**src/rtl/ras_ctrl.sv**
```systemverilog
// Return-address-stack speculation controller: issues frontend call/return ops
// to the RAS one cycle after acceptance and tracks per-stage op counts for commit/flush.
//
// state   | meaning
// RESET   | first cycle after reset release, no requests accepted
// RUN     | normal operation, requests accepted when there is room
// RECOVER | one cycle after a kill, requests held off
module ras_ctrl #(
  parameter int STAGES       = 2,
  parameter int WIDTH        = 31,
  parameter int MAX_BRANCHES = 16
) (
  input  logic              clk,
  input  logic              rst_i,
  input  logic              req_valid,
  output logic              req_ready,
  input  logic              req_call,
  input  logic              req_ret,
  input  logic [WIDTH-1:0]  req_addr,
  input  logic [STAGES-1:0] adv,
  output logic [STAGES-1:0] adv_ready,
  input  logic [STAGES-1:0] kill,
  output logic              ras_push,
  output logic              ras_pop,
  output logic [WIDTH-1:0]  ras_din,
  output logic [STAGES-1:0] commit,
  output logic [STAGES-1:0] flush,
  output logic              busy
);

  localparam int CW  = $clog2(MAX_BRANCHES + 1);
  localparam int CW1 = CW + 1;

  typedef enum logic [1:0] {
    S_RESET,
    S_RUN,
    S_RECOVER
  } state_t;

  state_t                       state;
  logic [STAGES-1:0][CW-1:0]    cnt;
  logic [STAGES-1:0][CW:0]      cnt_nxt;
  logic                         iss_valid;
  logic                         iss_push;
  logic                         iss_pop;
  logic [WIDTH-1:0]             iss_addr;
  logic [STAGES-1:0]            sup;
  logic                         kill_any;
  logic                         accept;
  logic                         issue;

  // Thermometer of the highest kill bit: stages at or below it are discarded.
  always_comb begin
    sup = '0;
    for (int i = 0; i < STAGES; i++) begin
      sup[i] = |(kill >> i);
    end
  end

  assign kill_any  = |kill;
  assign req_ready = (state == S_RUN) && !kill_any &&
                     ((CW1'(cnt[0]) + CW1'(iss_valid)) < CW1'(MAX_BRANCHES));
  assign accept    = req_valid && req_ready;
  assign issue     = iss_valid && !kill_any;

  assign ras_push  = issue && iss_push;
  assign ras_pop   = issue && iss_pop;
  assign ras_din   = iss_addr;

  assign flush     = sup & {STAGES{~rst_i}};
  assign commit    = adv & adv_ready & ~sup & {STAGES{~rst_i}};
  assign busy      = (state == S_RECOVER) || (|cnt);

  for (genvar g = 0; g < STAGES; g++) begin : g_stage
    logic [CW:0] keep;
    logic [CW:0] inc;

    if (g == STAGES - 1) begin : g_last
      assign adv_ready[g] = 1'b1;
    end else begin : g_mid
      assign adv_ready[g] = (CW1'(cnt[g]) + CW1'(cnt[g+1])) <= CW1'(MAX_BRANCHES);
    end

    if (g == 0) begin : g_head
      assign inc = CW1'(issue);
    end else begin : g_tail
      assign inc = commit[g-1] ? CW1'(cnt[g-1]) : '0;
    end

    // All commits read pre-cycle counts, so a commit chain shifts every group one stage.
    assign keep       = commit[g] ? '0 : CW1'(cnt[g]);
    assign cnt_nxt[g] = sup[g] ? '0 : keep + inc;

    a_no_wrap: assert property (@(posedge clk) disable iff (rst_i)
                                cnt_nxt[g] <= CW1'(MAX_BRANCHES));
  end

  always_ff @(posedge clk or posedge rst_i) begin
    if (rst_i) begin
      state     <= S_RESET;
      cnt       <= '0;
      iss_valid <= 1'b0;
      iss_push  <= 1'b0;
      iss_pop   <= 1'b0;
      iss_addr  <= '0;
    end else begin
      case (state)
        S_RESET:   state <= S_RUN;
        S_RUN:     if (kill_any) state <= S_RECOVER;
        S_RECOVER: if (!kill_any) state <= S_RUN;
        default:   state <= S_RESET;
      endcase

      for (int i = 0; i < STAGES; i++) begin
        cnt[i] <= cnt_nxt[i][CW-1:0];
      end

      // The issue register always drains after one cycle; a kill can never coincide with accept.
      iss_valid <= accept && (req_call || req_ret);
      if (accept && (req_call || req_ret)) begin
        iss_push <= req_call;
        iss_pop  <= req_ret;
        iss_addr <= req_addr;
      end
    end
  end

endmodule

```
**config.mk**
```make
export PLATFORM = ihp-sg13g2
export DESIGN_NAME = ras_ctrl
export DESIGN_NICKNAME = d
export VERILOG_FILES = /design/src/rtl/ras_ctrl.sv
export SDC_FILE = /design/constraint.sdc
export NUM_CORES = 1
export LEC_CHECK = 0
export BUFFER_PORTS_ARGS = -buffer_cell sg13g2_buf_2
export CORE_UTILIZATION = 40
export CTS_CLUSTER_DIAMETER = 150
export CTS_CLUSTER_SIZE = 4
export DETAILED_ROUTE_END_ITERATION = 10
export HOLD_SLACK_MARGIN = 0.12
export PLACE_DENSITY = 0.67
export SKIP_LAST_GASP = 1
export SYNTH_ARGS = -nofsm -noshare
export SYNTH_HDL_FRONTEND = slang
export SYNTH_SLANG_ARGS = --single-unit
```
**constraint.sdc**
```tcl
create_clock -name clk -period 1.32 [get_ports clk]
set_input_delay 0.264 -clock clk [delete_from_list [all_inputs] [get_ports clk]]
set_output_delay 0.264 -clock clk [all_outputs]
set_load 0.05 [all_outputs]
```
After elaboration in Yosys (flattened, before gate mapping)
Index checks and enable logic that the tools add are counted.
Word-level totals
  register bits after elaboration: 46
  output and inout bits: 41
Operators by class
  add/subtract/negate cells: 4
  order comparisons: 2
  eq/ne operators: 4
  muxes and demuxes: 8
  bitwise operators: 6
  reduce and logical (&&, ||, !) cells: 14
Operators by type and width (count)
  $mux W5: 5
  $reduce_or A10 Y1: 1
  $and A2 B2 Y2: 4
  $logic_and A1 B1 Y1: 7
  $add A5 B1 Y6: 1
  $add A5 B5 Y6: 1
  $le A6 B5 Y1 const B: 1
  $lt A6 B5 Y1 const B: 1
  $pmux W2 S3: 1
  $add A5 B1 Y5: 1
  $add A5 B5 Y5: 1
  $mux W2: 2
  $ne A2 B2 Y1 const B: 2
  $eq A2 B1 Y1 const B: 1
  $eq A2 B2 Y1 const B: 1
  $logic_not A2 Y1: 1
  $logic_or A1 B1 Y1: 2
  $not A2 Y2: 1
  $reduce_and A2 Y1: 1
  $reduce_or A2 Y1: 1
  $logic_not A1 Y1: 1
  $not A1 Y1: 1

Depth between registers and ports, before layout
Gate-level depths: netlist of run 1.
  depth in word-level cells: 8
  gate-level depth with buffers: 8
  gate-level depth less buffers: 7

Worst setup path before layout of run 1
No wires, ideal clock.
  path kind: flip-flop to flip-flop
  start: register cnt[3] in the netlist's numbering
  end: register cnt[7] in the netlist's numbering
  data arrival time: 1577 ps
  required time: 1194 ps
  slack: -384 ps
  stages on the path, launching flop included: 8
  period minus slack after synthesis: 1704 ps
  cell sequence: dfrbpq_1 > buf_8 > a22oi_1 > o21ai_1 > and2_1 > nor4_1 > a21oi_1 > a21oi_1
RTL lines
  start, declared: line 41  | logic [STAGES-1:0][CW-1:0] cnt;
  start signal, assigned by index: line 115  | cnt[i] <= cnt_nxt[i][CW-1:0];

Worst setup path in the final report of run 1
  start: register cnt[4] in the netlist's numbering
  end: output adv_ready[0]
On the way
  cells in the longest elaborated chain, start to end: 2
Ends and longest elaborated chain
  $add A5 B5 Y6: line 81  | assign adv_ready[g] = (CW1'(cnt[g]) + CW1'(cnt[g+1])) <= CW1'(MAX_BRANCHES);
  $le A6 B5 Y1: line 81
  end, declared: line 21  | output logic [STAGES-1:0] adv_ready,
Every way passes these cells.

==> flow_summary.yaml, run 1 <==
die:
  die_area_um2: 18900
  start_util_pct: 41.9
  core_area_um2: 10000
  die_w_um: 138
  die_height_um: 138
  num_rows: 26
  ioPinCount: 81
  taps: 0
global_route:
  grt_start_max_net_pins: 9
  grt_pass1_wl_um: 13600
  antenna_found_initial: 0
  gr-total-overflow: 0
  grt_use_total_pct: 6.35
  grt_pass1_vias: 2069
power_and_ir_drop:
  power_leakage_nw: 319
  irDropWorstVdd_v: 0.00926
  cellPowerDensity_nw_per_um2: 929
  power_mw: 5.10
cts:
  clk_latency_ns: 0.23
  cts_tree: "built"
  cts_max_level: 3
  cts_buffer_depth: 2
  cts_sinks: 46
  holdBufCountCts: 0
  root_buffer: "buf_4"
  path_clk_slew_ns: 0.05
  cts-buffers-inserted: 9
logic_synthesis:
  postSynthAreaPerCell_um2: 20.2
  synth_ff_type: "dfrbpq_1"
  synth_seq_cells: 46
  ys_top_cells_by_area: "dfrbpq_1 (54%), mux2_1 (13%), nand2_1 (3.4%)"
  yosys_warnings: 1
  synth_area_leader_cell: "dfrbpq_1"
  synth_cell_types: 36
  synth_area_um2: 4210
  synth_fp_nets: 248
  yosysSeqAreaShare_pct: 53.5
  syn_inst: 208
  yosysTopAreaCellShare_pct: 53.5
sta:
  slew_headroom_pct: 90.5
  hold_viol: 0
  grt_setup_unrepaired: "yes"
  tightest_slew_ns: 0.239
  drv_fanout: 0
  finalClockSkew_ns: 0.00658
  finalCriticalPeriod_ns: 1.39
  setup_viol: 2
  fin_crit_sh_pct: 105
  slew_violations: 0
  fmax_mhz: 720
  setup_ws_ns: -0.0690
  hold_ws_ns: 0.201
cells_and_area:
  syn_to_final_growth_pct: 30.3
  antennaDiodeCount: 0
  nNetsFinal: 382
  drive_above_1_share_pct: 37.2
  final_common_cell: "buf_2"
  final_cell_mix: "buf_2 (81), buf_1 (44), dfrbpq_1 (36)"
critical_path:
  start_kind: "register"
  cp_common_cell: "nor4_2"
  critical_path.slowest_cell: "dfrbpq_2"
  end_kind: "output port"
  worstPathRequired_ns: 1.06
  crit_type: "register to output port"
  crit_fanout: 4
  max_stage_delay_ns: 0.21
  critPathArrivalTime_ns: 1.13
  crit_chain: "nor4_2 -> a221oi_1 -> buf_1 -> nor4_2 -> buf_8"
routing:
  drc: 0
  wl_per_cell_um: 24.7
  routed_via_density: 5.48
  metal2_length_um: 4600
  drt_iter0_markers: 87
  wl_metal3_um: 3850
  ant_nets: 0
  via_count: 1901
  wl_metal4_um: 117
  drt-total-wl_um: 8560
  topRoutingLayerUsed: "Metal4"
  dr.pass1.iters: 4
hold_path:
  hold_path.class: "input port to register"
job:
  maxCapViolCount: 0
place:
  portBuffers: 79
  dp_hpwl_um: 6880
  place_congestion: 0.536
  place_ws_ns: 0.0167
status:
  violations: "negative setup slack"
  status: "complete, but fails checks"
area by class of cell:
| cell class | count | area (um^2) |
|---|---|---|
| fill | 563 | 4560 |
| sequential | 46 | 2270 |
| multi-input combinational | 143 | 1730 |
| timing repair buffer | 131 | 1240 |
| clock buffer | 14 | 167 |
| inverter | 10 | 59.9 |
| clock inverter | 2 | 10.9 |
| tie | 1 | 7.26 |
logic make-up (layout without fill, tap and decap cells):
family	after synthesis	in the layout	synth area share, %
buffers and inverters	18	157	6.46
other	1	1	0.172
AND/OR/NAND/NOR	77	77	17.6
flip-flops	46	46	53.5
AO/OA/AOI/OAI	31	31	7.54
multiplexers	31	31	13.4
XOR/XNOR	4	4	1.38
synth_stat cells (3+ instances only):
master,instances
inv_1,9
nor2_2,3
and2_1,7
a22oi_1,5
a21oi_1,12
a221oi_1,3
mux2_1,31
buf_16,3
nand2_1,20
nor2b_1,3
nand3_1,4
o21ai_1,8
dfrbpq_1,46
nor4_1,6
a21o_1,3
nor2_1,13
final timing paths:
kind	from	depth (start not counted)	slack, ns	to
max	cnt[4]	5	-0.07	adv_ready[0]
min	kill[1]	2	0.20	cnt[7]
max reg2reg	cnt[0]	8	0.09	ras_din[3]
min reg2reg	iss_push	2	0.29	iss_push
max in group asynchronous	rst_i	3	0.58	ras_din[3]
min in group asynchronous	rst_i	2	0.43	cnt[6]
routing by layer:
layer	up-vias	track usage (%)
Metal5	-	0
Metal4	0	0
Metal3	31	10.1
Metal2	828	16.0
Metal1	1042	-
metrics by stage:
stage	instances	setup TNS, ns	util [%]	cell area (um^2)
CTS	337	-0.177	53.3	5350
global route	347	-0.488	54.6	5490
detailed placement	319	0	50.8	5110
global placement	319	0	50.8	5110
floorplan	208	-0.0231	-	4220
finish	347	-0.118	54.6	5490
where the power goes:
group	total [mW]	switching [mW]	internal, mW
sequential	2.79	0.180	2.61
clock	0.611	0.313	0.298
combinational	1.70	1.09	0.607
total	5.10	1.59	3.51
sequential cells by signal, summed over array words and instances (netlist names):
register   cells
ras_din       31
state          2
iss_pop        1
cnt           10
iss_valid      1
iss_push       1
worst max-delay path: cells and delay by family, from the launching register on:
family | cells | cell delay, ns
flip-flops | 1 | 0.21
buffers and inverters | 2 | 0.25
AO/OA/AOI/OAI | 1 | 0.10
AND/OR/NAND/NOR | 2 | 0.34
what timing repair did:
action	CTS	global route
cloned	0	0
setup buffers	2	11
setup endpoints to repair	4	38
endpoints found under the hold margin	0	0
gates resized for setup	12	14
pin swaps	4	6
No activity file was read; power rests on OpenSTA's default activity.
==> inputs of run 2 (changes only) <==
--- a/config.mk
+++ b/config.mk
@@ -6,6 +6,7 @@
 export NUM_CORES = 1
 export LEC_CHECK = 0
 export BUFFER_PORTS_ARGS = -buffer_cell sg13g2_buf_2
+export CORE_MARGIN = 35
 export CORE_UTILIZATION = 40
 export CTS_CLUSTER_DIAMETER = 150
 export CTS_CLUSTER_SIZE = 4
==> run 2 against run 1 <==
Effect of this change:
- the flow still finishes with violations (negative setup slack)
- critical path depth unchanged
- final area grew 0.20%
- flip-flop and latch count stayed put
- worst hold slack worse by 0.019 ns
==> flow_summary.yaml, run 2 (synthesis results as in run 1) <==
die:
  num_rows: 26
  ioPinCount: 81
  start_util_pct: 41.9
  taps: 0
  die_w_um: 173
  core_area_um2: 10000
  die_height_um: 173
  die_area_um2: 29800
critical_path:
  reg2regPathDepth: 11
  worstPathRequired_ns: 1.06
  r2r-end: "cnt[7]"
  r2r_slack_ns: -0.04
  rr_startpoint: "cnt[8]"
  crit_fanout: 6
  crit_type: "register to output port"
  critPathArrivalTime_ns: 1.12
  start_kind: "register"
  end_kind: "output port"
power_and_ir_drop:
  p_seq_share_pct: 54.2
  combPwrFrac_pct: 33.9
  pwr-share-clk_pct: 11.8
  p_sw_mw: 1.61
  power_leakage_nw: 317
  power_mw: 5.13
  cellPowerDensity_nw_per_um2: 933
  irDropWorstVdd_v: 0.00693
  p_int_mw: 3.52
  power.share.switching_pct: 31.4
sta:
  finalClockSkew_ns: 0.00793
  slew_headroom_pct: 91.8
  grt_setup_unrepaired: "yes"
  hold_viol: 0
  fmax_mhz: 722
  fin_crit_sh_pct: 105
  fin_setup_tns_ns: -0.165
  setup_ws_ns: -0.0655
  slew_violations: 0
  drv_fanout: 0
  tightest_slew_ns: 0.207
  finalCriticalPeriod_ns: 1.39
  setup_viol: 3
cts:
  cts_tree: "built"
  path_clk_slew_ns: 0.05
  cts_sinks: 46
  cts_max_level: 3
  clk_latency_ns: 0.23
  holdBufCountCts: 0
  root_buffer: "buf_4"
  cts-buffers-inserted: 9
  cts_buffer_depth: 2
global_route:
  grt_pass1_vias: 2097
  grt_start_max_net_pins: 9
  gr-total-overflow: 0
  grt_use_total_pct: 4.40
  grt_pass1_wl_um: 14100
  antenna_found_initial: 0
cells_and_area:
  nNetsFinal: 383
  final_cell_mix: "buf_2 (82), buf_1 (45), dfrbpq_1 (38)"
  regArea_um2: 2270
  drive_above_1_share_pct: 37.9
  multi_input_area_um2: 1740
  fillers: 568
  final_cells: 348
  design_area_um2: 5500
  final_common_cell: "buf_2"
  syn_to_final_growth_pct: 30.5
  antennaDiodeCount: 0
  largest_register_ffs: 31
status:
  violations: "negative setup slack"
  status: "complete, but fails checks"
place:
  dp.cells: 315
  placed_cell_area_um2: 5080
  portBuffers: 79
  place_congestion: 0.561
  place_ws_ns: -0.00865
  dp_hpwl_um: 8070
routing:
  via_count: 1897
  ant_nets: 0
  routed_via_density: 5.45
  drc: 0
  wl_metal3_um: 4900
  metal2_length_um: 4760
  dr.pass1.iters: 4
  wl_per_cell_um: 28.0
  wl_metal4_um: 94
  drt_iter0_markers: 53
  drt-total-wl_um: 9750
hold_path:
  hold_start: "kill[1]"
  hold_path.class: "input port to register"
  min_to: "cnt[8]"
  min_path_cells: 2
job:
  maxCapViolCount: 0
## run 2: cell count changes in the layout (fill, tap and decap cells not counted), moves of 2 or more
cell	delta
a21oi_1	-3
a21oi_2	+3
dfrbpq_2	-2
dfrbpq_1	+2
## run 2: cell type report
cell class              instances  area share, %
flip-flops and latches         46           41.3
multi-input cells             143           31.7
tie cells                       1          0.132
clock inverters                 2          0.198
inverters                      10           1.12
clock buffers                  14           3.04
repair buffers                132           22.6
## run 2: metrics by stage
stage	hold WS (ns)	util [%]
floorplan	0.265	-
global placement	0.276	50.6
detailed placement	0.282	50.6
CTS	0.179	53.6
global route	0.176	54.7
finish	0.182	54.7
## run 2: critical path, stage by stage, from the launching register on
cell and delay (ns):
dfrbpq_2 0.22, a22oi_1 0.09, o21ai_1 0.13, and2_2 0.13
nor4_2 0.17, buf_8 0.14
## run 2: what timing repair did
| action | in CTS | in global routing |
|---|---|---|
| setup endpoints to repair | 7 | 29 |
| gates resized for setup | 18 | 10 |
| pin swaps | 5 | 8 |
| setup buffers | 8 | 10 |
| cloned | 0 | 0 |
## run 2: power by group through the flow
stage	Clock (mW)	Combinational, mW	Sequential, mW
5_1_grt	0.660	1.85	2.83
2_1_floorplan	0	0.433	3.54
3_5_place_dp	0	1.76	2.80
3_3_place_gp	0	1.74	2.81
6_report	0.607	1.74	2.78
4_1_cts	0.618	1.76	2.79
## run 2: layer usage
layer | vias up | track usage [%] | part of all wire (%)
Metal1 | 1039 | - | -
Metal2 | 836 | 9.47 | 49
Metal3 | 22 | 8.21 | 50
Metal4 | 0 | 0 | 0.96
Metal5 | - | 0 | 0
## run 2: how the worst max path moves through the flow
stage | start | to | cells after the start
2_1_floorplan | cnt[3] | cnt[7] | 7
3_3_place_gp | adv[0] | commit[0] | 7
3_5_place_dp | cnt[0] | cnt[4] | 7
4_1_cts | cnt[8] | adv_ready[0] | 5
5_1_grt | cnt[4] | adv_ready[0] | 5
6_report | cnt[8] | adv_ready[0] | 5
